## src/rtl/io_bridge_bip2_if.sv

```systemverilog
`default_nettype none
// ============================================================================
// Module      : io_bridge_bip2_if
// Description : Processor data-memory port bundle (write strobe, address,
//               write data, read data) between the CPU and the I/O bridge.
// Revision    : 1.0 - initial release
// ============================================================================
interface io_bridge_bip2_if #(
    parameter int MSB_OPERAND = 11,
    parameter int MSB_ROM     = 11
);
    logic                   WRRAM_i;
    logic [MSB_ROM-1:0]     ADDR_dm_i;
    logic [MSB_OPERAND-1:0] IN_DATA_i;
    logic [MSB_OPERAND-1:0] OUT_DATA_o;

    // master = processor side, slave = bridge side
    modport master (output WRRAM_i, ADDR_dm_i, IN_DATA_i, input OUT_DATA_o);
    modport slave  (input WRRAM_i, ADDR_dm_i, IN_DATA_i, output OUT_DATA_o);
endinterface
`default_nettype wire

```

## src/rtl/io_bridge_bip2.sv

```systemverilog
`default_nettype none
// ============================================================================
// Module      : io_bridge_bip2
// Description : Data-memory bridge: addresses below IO_BASE go to RAM, the
//               rest decode to GPIO, a prescaled timer and an 8N1 UART TX.
//               Optional macro TIMER_AUTORELOAD_EN: periodic timer reload.
// Revision    : 1.0 - initial release
// ============================================================================
module io_bridge_bip2 #(
    parameter int                 MSB_OPERAND = 11,
    parameter int                 MSB_ROM     = 11,
    parameter logic [MSB_ROM-1:0] IO_BASE     = 11'h400,
    parameter int                 PRESCALE    = 4,
    parameter int                 BAUD_DIV    = 16
) (
    input  wire logic                   CLOCK_i,
    input  wire logic                   RESET_i,
    io_bridge_bip2_if.slave             dm,
    output logic                        WRRAM_ram_o,
    output logic [MSB_ROM-1:0]          ADDR_ram_o,
    output logic [MSB_OPERAND-1:0]      DATA_ram_o,
    input  wire logic [MSB_OPERAND-1:0] DATA_ram_i,
    input  wire logic [7:0]             GPIO_i,
    output logic [7:0]                  GPIO_o,
    output logic                        UART_TX_o
);

    localparam int PW = (PRESCALE > 1) ? $clog2(PRESCALE) : 1;
    localparam int BW = $clog2(BAUD_DIV);

    localparam logic [MSB_ROM-1:0] c_OFF_GPIO_OUT  = MSB_ROM'(0);
    localparam logic [MSB_ROM-1:0] c_OFF_GPIO_IN   = MSB_ROM'(1);
    localparam logic [MSB_ROM-1:0] c_OFF_TIMER_CNT = MSB_ROM'(2);
    localparam logic [MSB_ROM-1:0] c_OFF_TIMER_CMP = MSB_ROM'(3);
    localparam logic [MSB_ROM-1:0] c_OFF_STATUS    = MSB_ROM'(4);
    localparam logic [MSB_ROM-1:0] c_OFF_UART_TX   = MSB_ROM'(5);
    localparam logic [PW-1:0]      c_PRESC_LAST    = PW'(PRESCALE - 1);
    localparam logic [BW-1:0]      c_BAUD_LAST     = BW'(BAUD_DIV - 1);

    // ------------------------------------------------------------------
    // Address decode and RAM passthrough
    // ------------------------------------------------------------------
    logic               io_sel;
    logic [MSB_ROM-1:0] io_off;
    logic               io_wr;
    logic               wr_gpio;
    logic               wr_cnt;
    logic               wr_cmp;
    logic               wr_status;
    logic               wr_uart;

    assign io_sel    = (dm.ADDR_dm_i >= IO_BASE);
    assign io_off    = dm.ADDR_dm_i - IO_BASE;
    assign io_wr     = dm.WRRAM_i & io_sel;
    assign wr_gpio   = io_wr & (io_off == c_OFF_GPIO_OUT);
    assign wr_cnt    = io_wr & (io_off == c_OFF_TIMER_CNT);
    assign wr_cmp    = io_wr & (io_off == c_OFF_TIMER_CMP);
    assign wr_status = io_wr & (io_off == c_OFF_STATUS);
    assign wr_uart   = io_wr & (io_off == c_OFF_UART_TX);

    assign WRRAM_ram_o = dm.WRRAM_i & ~io_sel;
    assign ADDR_ram_o  = dm.ADDR_dm_i;
    assign DATA_ram_o  = dm.IN_DATA_i;

    // ------------------------------------------------------------------
    // GPIO and timer register bank
    // ------------------------------------------------------------------
    logic [7:0]             gpio_out_q, gpio_out_d;
    logic [7:0]             gpio_s1_q,  gpio_s1_d;
    logic [7:0]             gpio_s2_q,  gpio_s2_d;
    logic [PW-1:0]          presc_q,    presc_d;
    logic [MSB_OPERAND-1:0] cnt_q,      cnt_d;
    logic [MSB_OPERAND-1:0] cmp_q,      cmp_d;
    logic                   match_q,    match_d;

    logic                   tick;
    logic [MSB_OPERAND-1:0] cnt_next;
    logic                   match_hit;

    always_comb begin
        gpio_out_d = wr_gpio ? dm.IN_DATA_i[7:0] : gpio_out_q;
        gpio_s1_d  = GPIO_i;
        gpio_s2_d  = gpio_s1_q;

        // A counter write also restarts the prescaler so the next tick is a
        // full PRESCALE clocks away from the newly loaded value.
        tick    = (presc_q == c_PRESC_LAST);
        presc_d = tick ? '0 : presc_q + PW'(1);
        if (wr_cnt) begin
            presc_d = '0;
        end

`ifdef TIMER_AUTORELOAD_EN
        // Hold the compare value for one tick, then restart from zero.
        cnt_next = (cnt_q == cmp_q) ? '0 : cnt_q + MSB_OPERAND'(1);
`else
        cnt_next = cnt_q + MSB_OPERAND'(1);
`endif
        match_hit = tick & ~wr_cnt & (cnt_next == cmp_q);

        cnt_d = cnt_q;
        if (wr_cnt) begin
            cnt_d = dm.IN_DATA_i;
        end else if (tick) begin
            cnt_d = cnt_next;
        end

        cmp_d   = wr_cmp ? dm.IN_DATA_i : cmp_q;
        // A fresh match outranks a simultaneous write-1-clear.
        match_d = match_hit | (match_q & ~(wr_status & dm.IN_DATA_i[0]));
    end

    always_ff @(posedge CLOCK_i or posedge RESET_i) begin
        if (RESET_i) begin
            gpio_out_q <= '0;
            gpio_s1_q  <= '0;
            gpio_s2_q  <= '0;
            presc_q    <= '0;
            cnt_q      <= '0;
            cmp_q      <= '1;
            match_q    <= 1'b0;
        end else begin
            gpio_out_q <= gpio_out_d;
            gpio_s1_q  <= gpio_s1_d;
            gpio_s2_q  <= gpio_s2_d;
            presc_q    <= presc_d;
            cnt_q      <= cnt_d;
            cmp_q      <= cmp_d;
            match_q    <= match_d;
        end
    end

    assign GPIO_o = gpio_out_q;

    // ------------------------------------------------------------------
    // UART transmitter, 8N1, LSB first
    // ------------------------------------------------------------------
    typedef enum logic [1:0] {
        S_IDLE  = 2'd0,
        S_START = 2'd1,
        S_DATA  = 2'd2,
        S_STOP  = 2'd3
    } uart_state_t;

    uart_state_t   uart_state_q;
    logic [BW-1:0] baud_cnt_q;
    logic [2:0]    bit_idx_q;
    logic [7:0]    shreg_q;
    logic          tx_q;
    logic          baud_last;
    logic          uart_busy;

    assign baud_last = (baud_cnt_q == c_BAUD_LAST);
    assign uart_busy = (uart_state_q != S_IDLE);

    always_ff @(posedge CLOCK_i or posedge RESET_i) begin
        if (RESET_i) begin
            uart_state_q <= S_IDLE;
            baud_cnt_q   <= '0;
            bit_idx_q    <= '0;
            shreg_q      <= '0;
            tx_q         <= 1'b1;
        end else begin
            case (uart_state_q)
                S_IDLE: begin
                    baud_cnt_q <= '0;
                    if (wr_uart) begin
                        uart_state_q <= S_START;
                        shreg_q      <= dm.IN_DATA_i[7:0];
                        tx_q         <= 1'b0;
                    end
                end
                S_START: begin
                    if (baud_last) begin
                        uart_state_q <= S_DATA;
                        baud_cnt_q   <= '0;
                        bit_idx_q    <= '0;
                        tx_q         <= shreg_q[0];
                    end else begin
                        baud_cnt_q <= baud_cnt_q + BW'(1);
                    end
                end
                S_DATA: begin
                    if (baud_last) begin
                        baud_cnt_q <= '0;
                        if (bit_idx_q == 3'd7) begin
                            uart_state_q <= S_STOP;
                            tx_q         <= 1'b1;
                        end else begin
                            bit_idx_q <= bit_idx_q + 3'd1;
                            shreg_q   <= {1'b0, shreg_q[7:1]};
                            tx_q      <= shreg_q[1];
                        end
                    end else begin
                        baud_cnt_q <= baud_cnt_q + BW'(1);
                    end
                end
                S_STOP: begin
                    if (baud_last) begin
                        uart_state_q <= S_IDLE;
                        baud_cnt_q   <= '0;
                    end else begin
                        baud_cnt_q <= baud_cnt_q + BW'(1);
                    end
                end
                default: begin
                    uart_state_q <= S_IDLE;
                    tx_q         <= 1'b1;
                end
            endcase
        end
    end

    assign UART_TX_o = tx_q;

    // ------------------------------------------------------------------
    // Read path: zero-latency mux, unmapped and write-only offsets read 0
    // ------------------------------------------------------------------
    logic [MSB_OPERAND-1:0] io_rdata;

    always_comb begin
        io_rdata = '0;
        case (io_off)
            c_OFF_GPIO_OUT:  io_rdata[7:0] = gpio_out_q;
            c_OFF_GPIO_IN:   io_rdata[7:0] = gpio_s2_q;
            c_OFF_TIMER_CNT: io_rdata      = cnt_q;
            c_OFF_TIMER_CMP: io_rdata      = cmp_q;
            c_OFF_STATUS:    io_rdata[1:0] = {uart_busy, match_q};
            default:         io_rdata      = '0;
        endcase
    end

    assign dm.OUT_DATA_o = io_sel ? io_rdata : DATA_ram_i;

endmodule
`default_nettype wire
```

## src/flat_wrapper.sv

```systemverilog
// flat-port wrapper written by rule: the top's interface ports become plain ports
module io_bridge_bip2_flat 
#(
    parameter int                 MSB_OPERAND = 11,
    parameter int                 MSB_ROM     = 11,
    parameter logic [MSB_ROM-1:0] IO_BASE     = 11'h400,
    parameter int                 PRESCALE    = 4,
    parameter int                 BAUD_DIV    = 16
)
  (CLOCK_i, RESET_i, WRRAM_ram_o, ADDR_ram_o, DATA_ram_o, DATA_ram_i, GPIO_i, GPIO_o, UART_TX_o, dm_WRRAM_i, dm_ADDR_dm_i, dm_IN_DATA_i, dm_OUT_DATA_o);
  io_bridge_bip2_if #(.MSB_OPERAND(MSB_OPERAND), .MSB_ROM(MSB_ROM)) dm_i ();
  input  wire logic CLOCK_i;
  input  wire logic RESET_i;
  output logic WRRAM_ram_o;
  output logic [MSB_ROM-1:0] ADDR_ram_o;
  output logic [MSB_OPERAND-1:0] DATA_ram_o;
  input  wire logic [MSB_OPERAND-1:0] DATA_ram_i;
  input  wire logic [7:0] GPIO_i;
  output logic [7:0] GPIO_o;
  output logic UART_TX_o;
  input wire logic [$bits(dm_i.WRRAM_i)-1:0] dm_WRRAM_i;
  input wire logic [$bits(dm_i.ADDR_dm_i)-1:0] dm_ADDR_dm_i;
  input wire logic [$bits(dm_i.IN_DATA_i)-1:0] dm_IN_DATA_i;
  output wire logic [$bits(dm_i.OUT_DATA_o)-1:0] dm_OUT_DATA_o;
  assign dm_i.WRRAM_i = dm_WRRAM_i;
  assign dm_i.ADDR_dm_i = dm_ADDR_dm_i;
  assign dm_i.IN_DATA_i = dm_IN_DATA_i;
  assign dm_OUT_DATA_o = dm_i.OUT_DATA_o;
  io_bridge_bip2 #(.MSB_OPERAND(MSB_OPERAND), .MSB_ROM(MSB_ROM), .IO_BASE(IO_BASE), .PRESCALE(PRESCALE), .BAUD_DIV(BAUD_DIV)) u_core (.CLOCK_i(CLOCK_i), .RESET_i(RESET_i), .dm(dm_i), .WRRAM_ram_o(WRRAM_ram_o), .ADDR_ram_o(ADDR_ram_o), .DATA_ram_o(DATA_ram_o), .DATA_ram_i(DATA_ram_i), .GPIO_i(GPIO_i), .GPIO_o(GPIO_o), .UART_TX_o(UART_TX_o));
endmodule
```

## config.mk

```make
export PLATFORM = ihp-sg13g2
export DESIGN_NAME = io_bridge_bip2_flat
export DESIGN_NICKNAME = d
export VERILOG_FILES = /design/src/rtl/io_bridge_bip2_if.sv /design/src/rtl/io_bridge_bip2.sv /design/src/flat_wrapper.sv
export SDC_FILE = /design/constraint.sdc
export NUM_CORES = 1
export LEC_CHECK = 0
export BUFFER_PORTS_ARGS = -buffer_cell sg13g2_buf_2
export CORE_ASPECT_RATIO = 0.6
export CORE_MARGIN = 18
export CORE_UTILIZATION = 50
export DETAILED_ROUTE_END_ITERATION = 16
export GPL_ROUTABILITY_DRIVEN = 1
export PLACE_DENSITY = 0.82
export SLEW_MARGIN = 20
export SYNTH_ARGS = -nofsm -noshare
export SYNTH_HDL_FRONTEND = slang
export SYNTH_SLANG_ARGS = --single-unit
```

## constraint.sdc

```tcl
create_clock -name CLOCK_i -period 1.8 [get_ports CLOCK_i]
set_input_delay 0.36 -clock CLOCK_i [delete_from_list [all_inputs] [get_ports CLOCK_i]]
set_output_delay 0.36 -clock CLOCK_i [all_outputs]
set_load 0.005 [all_outputs]
```

==> results.yml, run 1 <==
outcome:
  status: "finished, violations left"
  violations: "max-fanout violations"
worst_hold_path:
  hp-class: "input port to register"
routing:
  drtIter0Drc: 240
  postRouteAntennaNets: 0
  vias_per_cell: 6.25
  wl_mm: 14.7
  wl_per_cell_um: 29.7
  drc_errors: 0
  firstDrtPassIters: 4
  dr_total_vias: 3087
timing:
  maxSlewHeadroom_pct: 85.9
  finClkSkew_ns: 0.00492
  tns_ns: 0
  max_freq_mhz: 585
  fin_crit_ns: 1.71
  hold-worst-slack_ns: 0.153
  fanout_violations: 1
  fin_crit_sh_pct: 95.0
  maxSlewViolCount: 0
  worst_slew_pin_slew_ns: 0.353
  post-route-worst-setup-slack_ns: 0.0902
  finalHoldViolations: 0
  setup_viol: 0
  grt_setup_unrepaired: "false"
grt:
  antenna_found_initial: 0
  grt_pass1_vias: 3153
  grt_util_all_layers_pct: 8.79
  grt_pass1_wl_mm: 22.4
  grt_overflow_total: 0
  grt_start_max_net_pins: 17
run:
  cap_violations: 0
clock_tree:
  insertion_delay_ns: 0.29
  cts_root_buffer: "buf_8"
  cts_buffers: 17
  tritoncts: "built"
  cts_sinks: 67
  cts.path.max_buffers: 2
  cts_hold_buffers: 0
  path_clk_slew_ns: 0.03
  htreeDepth: 4
die:
  n_tap_cell: 0
  io_pins: 87
  die_y_um: 125
  die_x_um: 184
  initial_core_util_pct: 51.3
  core_area_mm2: 0.0128
  rows: 23
  die-area_mm2: 0.0230
placement:
  port_buffers: 86
  placed_cells: 463
  dp_slack_ns: 0.0526
  gp_congestion: 0.518
  dp_hpwl_mm: 11.3
  dpl_cell_area_mm2: 0.00731
cells_and_area:
  nNetsFinal: 527
  diodes: 0
  drive_above_1_share_pct: 24.3
  fin_cells: 494
  num-fill-cells: 632
  area_growth_pct: 23.9
  final_area_mm2: 0.00814
setup_path:
  end_kind: "output port"
  cp_data_required_time_ns: 1.44
  cp_data_arrival_time_ns: 1.35
  crit_path_start_kind: "input port"
  worstSetupPathType: "input port to output port"
  path_max_fanout: 7
yosys:
  netlist_instances: 382
  synth_seq_cells: 67
  ys_types: 34
  ys_warn_count: 1
  syn_area_mm2: 0.00657
  syn_nets: 426
  post_synth.cell_area_avg_um2: 17.2
  ys_seq_area_share_pct: 50.0
power:
  power.ir.vdd_worst_uv: 9410
  power.density_mw_per_mm2: 544
  p_leak_nw: 353
-- what timing repair did --
action                     CTS  global route
setup buffers                0             1
gates resized for setup      0             1
setup endpoints to repair    0             4
-- cells in the mapped netlist --
cell type / number / area [µm²]
and3_1: 3 / 38.1
inv_1: 10 / 54.4
nand2b_1: 9 / 81.6
o21ai_1: 51 / 463
nand4_1: 8 / 87.1
nor2b_2: 1 / 12.7
or2_1: 2 / 18.1
nor2_1: 12 / 87.1
nor4_2: 1 / 21.8
nor2_2: 1 / 10.9
or3_2: 1 / 14.5
nor4_1: 4 / 43.5
xor2_1: 10 / 145
a21oi_1: 10 / 90.7
buf_1: 35 / 254
mux2_1: 26 / 472
nor2b_1: 13 / 118
nand2_2: 2 / 21.8
mux4_1: 2 / 76.2
a21o_1: 5 / 63.5
a221oi_1: 3 / 43.5
or4_1: 3 / 43.5
and4_1: 3 / 43.5
nand3_1: 8 / 72.6
dfrbpq_1: 67 / 3280
nor3_1: 8 / 72.6
buf_4: 2 / 29.0
a22oi_1: 11 / 119
nand2_1: 43 / 312
and2_1: 7 / 63.5
buf_2: 3 / 27.2
nand3b_1: 1 / 12.7
buf_8: 3 / 70.8
xnor2_1: 14 / 203
-- placed cells by master, fill, tap and decap left out --
cell      count
dfrbpq_1     67
nand3_1       8
nor2_2        1
or2_1         2
nand2b_1      9
buf_4         3
a221oi_1      3
xnor2_1      14
nand2_1      43
or3_2         1
nor2_1       12
nor2b_2       1
buf_1        28
and2_1        7
nor2b_1      13
buf_16       16
xor2_1       10
nand4_1       8
a21o_1        5
mux2_1       26
a21oi_1      10
nand3b_1      1
buf_8         3
nand2_2       2
nor3_1        8
nor4_1        4
nor4_2        1
inv_1        23
buf_2        92
and3_1        3
and4_1        3
mux4_1        2
or4_1         3
o21ai_1      51
a22oi_1      11
-- final timing paths --
path,start,to,slack (ns),cells past startpoint
worst max-delay path,dm_ADDR_dm_i[4],dm_OUT_DATA_o[1],0.09,8
worst min-delay path,GPIO_i[3],u_core.gpio_s1_q[3],0.15,1
worst max register to register,u_core.cnt_q[2],u_core.cnt_q[10],0.40,5
worst min register to register,u_core.gpio_s1_q[2],u_core.gpio_s2_q[2],0.19,0
max in group asynchronous,RESET_i,u_core.match_q,0.92,4
min in group asynchronous,RESET_i,u_core.gpio_s1_q[4],0.41,2
-- report_power, final --
group | switching (mW) | internal, mW
clock | 0.561 | 1.35
sequential | 0.0597 | 2.10
combinational | 0.193 | 0.165
total | 0.814 | 3.61
-- flip-flops by register name, summed over array words and instances, names as in the netlist, 3 cells and up --
register	cells
u_core.cmp_q	11
u_core.gpio_s2_q	8
u_core.gpio_s1_q	8
u_core.bit_idx_q	3
u_core.baud_cnt_q	4
u_core.cnt_q	11
u_core.shreg_q	8
u_core.GPIO_o	8
-- layer usage --
layer / share of wire, % / vias up / wire length (µm) / global-route usage (%)
Metal5: 0 / - / 0 / 0
Metal4: 4.0 / 0 / 594 / 0.0985
Metal3: 44 / 107 / 6520 / 14.1
Metal2: 51 / 1410 / 7550 / 21.8
Metal1: - / 1570 / - / -
-- critical path, cell delays in order --
cell     delay, ns
buf_2         0.06
or4_1         0.24
nor4_2        0.18
buf_1         0.17
buf_8         0.12
a22oi_1       0.06
o21ai_1       0.06
buf_2         0.11
-- cell type report --
type | instances | area [µm²] | share of cell area [%]
clock inverter | 13 | 70.8 | 0.870
multi-input combinational | 262 | 2850 | 35.1
timing repair buffer | 125 | 1130 | 13.9
clock buffer | 17 | 749 | 9.21
sequential | 67 | 3280 | 40.3
inverter | 10 | 54.4 | 0.669
-- per-stage QoR --
step	total power, mW	utilization [%]
floorplan	2.40	-
global route	4.57	63.5
detailed placement	2.53	57.0
finish	4.43	63.5
global placement	2.52	57.0
CTS	4.45	63.4
-- cell families after synthesis --
family | share of synthesized area (%)
AOI/OAI and AO/OA | 11.9
and+or+nand+nor | 17.9
DFF | 50.0
buffers and inverters | 6.63
muxes | 8.34
xor gates and xnor gates | 5.30
No activity file was read; power rests on OpenSTA's default activity.
==> run 2: changes to the inputs <==
--- a/config.mk
+++ b/config.mk
@@ -11,6 +11,7 @@
 export CORE_UTILIZATION = 50
 export DETAILED_ROUTE_END_ITERATION = 16
 export GPL_ROUTABILITY_DRIVEN = 1
+export MAX_ROUTING_LAYER = Metal4
 export PLACE_DENSITY = 0.82
 export SLEW_MARGIN = 20
 export SYNTH_ARGS = -nofsm -noshare
==> results.yml, run 2 (synthesized netlist as in run 1, its figures left out) <==
routing:
  firstDrtPassIters: 4
  vias_per_cell: 6.26
  drc_errors: 0
  drtIter0Drc: 275
  wl_metal3_mm: 6.55
  wl_per_cell_um: 29.7
  wl_metal2_mm: 7.50
  wl_mm: 14.7
  postRouteAntennaNets: 0
  metal4WireLength_um: 631
  highest_layer: "Metal4"
  dr_total_vias: 3094
setup_path:
  crit_slowest_cell: "or4_1"
  cp_data_arrival_time_ns: 1.36
  crit_path_max_incr_delay_ns: 0.24
  path_cells: "buf_2 > or4_1 > nor4_2 > buf_1 > buf_8 > a22oi_1 > o21ai_1 > buf_2"
  crit_buf_inv: 4
  crit_path_start_kind: "input port"
  end_kind: "output port"
  cp_data_required_time_ns: 1.44
  crit_family: "buffers and inverters"
  worstSetupPathType: "input port to output port"
  path_max_fanout: 7
  path_common_cell: "buf_2"
die:
  die_y_um: 125
  die_x_um: 184
  core_area_mm2: 0.0128
  initial_core_util_pct: 51.3
  rows: 23
  io_pins: 87
  n_tap_cell: 0
  die-area_mm2: 0.0230
worst_hold_path:
  hp-class: "input port to register"
timing:
  hold-worst-slack_ns: 0.155
  setup_viol: 0
  worst_slew_pin_slew_ns: 0.359
  maxSlewHeadroom_pct: 85.7
  grt_setup_unrepaired: "false"
  max_freq_mhz: 581
  finalHoldViolations: 0
  finClkSkew_ns: 0.00462
  post-route-worst-setup-slack_ns: 0.0794
  fin_crit_sh_pct: 95.6
  fanout_violations: 1
  fin_crit_ns: 1.72
  maxSlewViolCount: 0
  tns_ns: 0
grt:
  grt_pass1_vias: 3155
  grt_util_all_layers_pct: 12.2
  grt_overflow_total: 0
  grt_start_max_net_pins: 17
  grt_pass1_wl_mm: 22.5
  antenna_found_initial: 0
placement:
  dpl_cell_area_mm2: 0.00731
  gp_congestion: 0.644
  dp_hpwl_mm: 11.3
  dp_slack_ns: 0.0526
  port_buffers: 86
cells_and_area:
  fin_util_pct: 63.5
  final_common_cell: "buf_2"
  final_area_mm2: 0.00814
  nNetsFinal: 527
  top_regs: "u_core.cmp_q: 11 flops, u_core.cnt_q: 11 flops"
  diodes: 0
  layout_common_cells: "buf_2, dfrbpq_1, o21ai_1"
  drive_above_1_share_pct: 24.3
  area_growth_pct: 23.9
clock_tree:
  cts_root_buffer: "buf_8"
  cts_buffers: 17
  cts_sinks: 67
  tritoncts: "built"
  htreeDepth: 4
  path_clk_slew_ns: 0.03
  cts.path.max_buffers: 2
  insertion_delay_ns: 0.29
power:
  p_leak_nw: 353
  power.density_mw_per_mm2: 544
  power.ir.vdd_worst_uv: 9540
run:
  cap_violations: 0
outcome:
  status: "finished, violations left"
  violations: "max-fanout violations"
-- run 2: power breakdown --
group | internal [mW] | total [mW] | switching [mW]
Combinational | 0.165 | 0.361 | 0.196
Clock | 1.35 | 1.91 | 0.561
Sequential | 2.10 | 2.16 | 0.0590
-- run 2: worst register-to-register path: stages, from the launching register on --
cell,delay [ns]
dfrbpq_1,0.27
nand4_1,0.37
nor4_1,0.23
nor3_1,0.09
or4_1,0.22
o21ai_1,0.11
-- run 2: stage by stage --
stage / std cells / total power [mW]
6_report: 494 / 4.43
5_1_grt: 494 / 4.57
4_1_cts: 493 / 4.45
3_5_place_dp: 463 / 2.53
3_3_place_gp: 463 / 2.52
2_1_floorplan: 382 / 2.40
-- run 2: worst paths after layout --
kind,start,endpoint,slack [ns],cells after the start
max in group asynchronous,RESET_i,u_core.cnt_q[8],0.93,4
worst max register to register,u_core.cnt_q[2],u_core.match_q,0.38,5
worst min register to register,u_core.gpio_s1_q[2],u_core.gpio_s2_q[2],0.19,0
worst min-delay path,GPIO_i[6],u_core.gpio_s1_q[6],0.16,1
worst max-delay path,dm_ADDR_dm_i[4],dm_OUT_DATA_o[3],0.08,8
min in group asynchronous,RESET_i,u_core.gpio_s1_q[4],0.41,2
-- run 2: layout make-up --
type	count	area, µm²
clock buffer	17	749
clock inverter	13	70.8
fill	632	4670
inverter	10	54.4
multi-input combinational	262	2850
sequential	67	3280
timing repair buffer	125	1130
-- run 2: metal layers --
metal   up-vias  track usage, %
Metal3      106            14.1
Metal4        0          0.0985
Metal2     1418            21.9
Metal5        -               -
Metal1     1570               -
-- run 2: repair_timing --
| action | CTS | global route |
|---|---|---|
| hold buffers | 0 | 0 |
| setup buffers | 0 | 1 |
| setup endpoints to repair | 0 | 4 |
| gates resized for setup | 0 | 1 |
==> run 3: changes to the inputs <==
--- a/config.mk
+++ b/config.mk
@@ -7,7 +7,7 @@
 export LEC_CHECK = 0
 export BUFFER_PORTS_ARGS = -buffer_cell sg13g2_buf_2
 export CORE_ASPECT_RATIO = 0.6
-export CORE_MARGIN = 18
+export CORE_MARGIN = 20
 export CORE_UTILIZATION = 50
 export DETAILED_ROUTE_END_ITERATION = 16
 export GPL_ROUTABILITY_DRIVEN = 1
==> results.yml, run 3 (synthesized netlist as in run 1, its figures left out) <==
setup_path:
  r2r_start: "u_core.cnt_q[2]"
  end_kind: "output port"
  crit_path_start_kind: "input port"
  cp_data_arrival_time_ns: 1.39
  path_common_cell: "buf_2"
  r2r_end: "u_core.cnt_q[9]"
  worstSetupPathType: "input port to output port"
  rrSetupSlack_ns: 0.31
  cp_data_required_time_ns: 1.44
  path_max_fanout: 3
  path_cells: "buf_2 > or4_1 > nor3_2 > nand4_1 > buf_1 > o21ai_1 > a21o_1 > buf_2"
  crit_path_max_incr_delay_ns: 0.27
  crit_start: "dm_ADDR_dm_i[6]"
  reg2reg_depth: 5
  crit_slowest_cell: "or4_1"
routing:
  drtIter0Drc: 241
  vias_per_cell: 6.36
  firstDrtPassIters: 4
  wl_per_cell_um: 29.7
  drc_errors: 0
  dr_total_vias: 3159
  postRouteAntennaNets: 0
  wl_mm: 14.8
grt:
  antenna_found_initial: 0
  grt_pass1_vias: 3277
  grt_util_all_layers_pct: 11.9
  grt_overflow_total: 0
  grt_pass1_wl_mm: 22.7
  grt_start_max_net_pins: 17
timing:
  worst_slew_pin_slew_ns: 0.381
  finalHoldViolations: 0
  finClkSkew_ns: 0.00760
  tns_ns: 0
  fanout_violations: 1
  fin_crit_sh_pct: 97.4
  fin_crit_ns: 1.75
  maxSlewHeadroom_pct: 84.8
  grt_setup_unrepaired: "true"
  setup_viol: 0
  maxSlewViolCount: 0
  max_freq_mhz: 571
outcome:
  status: "finished, violations left"
  violations: "max-fanout violations"
clock_tree:
  cts_sinks: 67
  insertion_delay_ns: 0.30
  path_clk_slew_ns: 0.03
  tritoncts: "built"
  cts_root_buffer: "buf_8"
  cts_hold_buffers: 0
  cts.path.max_buffers: 2
  cts_buffers: 17
  htreeDepth: 4
cells_and_area:
  area_growth_pct: 23.8
  top_regs: "u_core.cmp_q: 11 flops, u_core.cnt_q: 11 flops"
  multiInputGateArea_mm2: 0.00286
  final_area_mm2: 0.00813
  drive_above_1_share_pct: 23.9
  layout_common_cells: "buf_2, dfrbpq_1, o21ai_1"
  num-fill-cells: 560
  diodes: 0
  final_common_cell: "buf_2"
  regArea_mm2: 0.00328
  nNetsFinal: 530
die:
  die-area_mm2: 0.0242
  core_area_mm2: 0.0123
  die_y_um: 129
  io_pins: 87
  rows: 22
  die_x_um: 188
  n_tap_cell: 0
  initial_core_util_pct: 53.6
power:
  p_leak_nw: 323
  power.density_mw_per_mm2: 544
  power.ir.vdd_worst_uv: 7080
placement:
  port_buffers: 86
  gp_congestion: 0.763
  dpl_cell_area_mm2: 0.00727
  dp_hpwl_mm: 11.6
worst_hold_path:
  worst_hold_path.endpoint: "u_core.gpio_s1_q[7]"
  hp-class: "input port to register"
  min_from: "GPIO_i[7]"
  holdPathStages: 1
run:
  cap_violations: 0
run 3: per-layer routing:
| layer | up-vias | track usage (%) | routed length [µm] |
|---|---|---|---|
| Metal4 | 0 | 0.0583 | 643 |
| Metal3 | 125 | 14.7 | 7230 |
| Metal5 | - | - | 0 |
| Metal2 | 1454 | 19.8 | 6910 |
| Metal1 | 1580 | - | - |
run 3: cell type report:
type                    instances  area share [%]
flip-flops and latches         67            40.4
clock inverters                13           0.870
inverters                      10           0.669
repair buffers                128            13.7
multi-input cells             262            35.2
clock buffers                  17            9.21
run 3: per-stage QoR:
stage | utilization [%] | power [mW] | setup WS (ns) | cells | hold WS, ns
2_1_floorplan | - | 2.40 | 0.0612 | 382 | 0.184
3_3_place_gp | 59.3 | 2.52 | 0.0844 | 464 | 0.184
3_5_place_dp | 59.3 | 2.53 | -0.0166 | 464 | 0.184
4_1_cts | 66.1 | 4.43 | 0.0125 | 495 | 0.137
5_1_grt | 66.4 | 4.54 | -0.0138 | 497 | 0.127
6_report | 66.4 | 4.43 | 0.0472 | 497 | 0.151
run 3: worst max-delay path by stage:
stage / cells after the start / to
finish: 8 / dm_OUT_DATA_o[9]
global route: 8 / dm_OUT_DATA_o[8]
CTS: 7 / dm_OUT_DATA_o[10]
detailed placement: 7 / dm_OUT_DATA_o[10]
global placement: 7 / dm_OUT_DATA_o[10]
floorplan: 1 / u_core.GPIO_o[0]
run 3: where the power goes:
part	switching, mW	internal [mW]	total, mW
logic	0.203	0.167	0.370
registers	0.0604	2.10	2.16
clock network	0.548	1.35	1.90
run 3: worst max-delay path: cells and delay by family:
kind	cells	cell delay, ns
AOI/OAI and AO/OA	2	0.18
buffers and inverters	3	0.27
and+or+nand+nor	3	0.59
run 3: repair_timing:
item,4_1_cts,5_1_grt
setup buffers,1,2
pin swaps,1,4
gates resized for setup,0,4
setup endpoints to repair,2,7
endpoints found under the hold margin,0,0
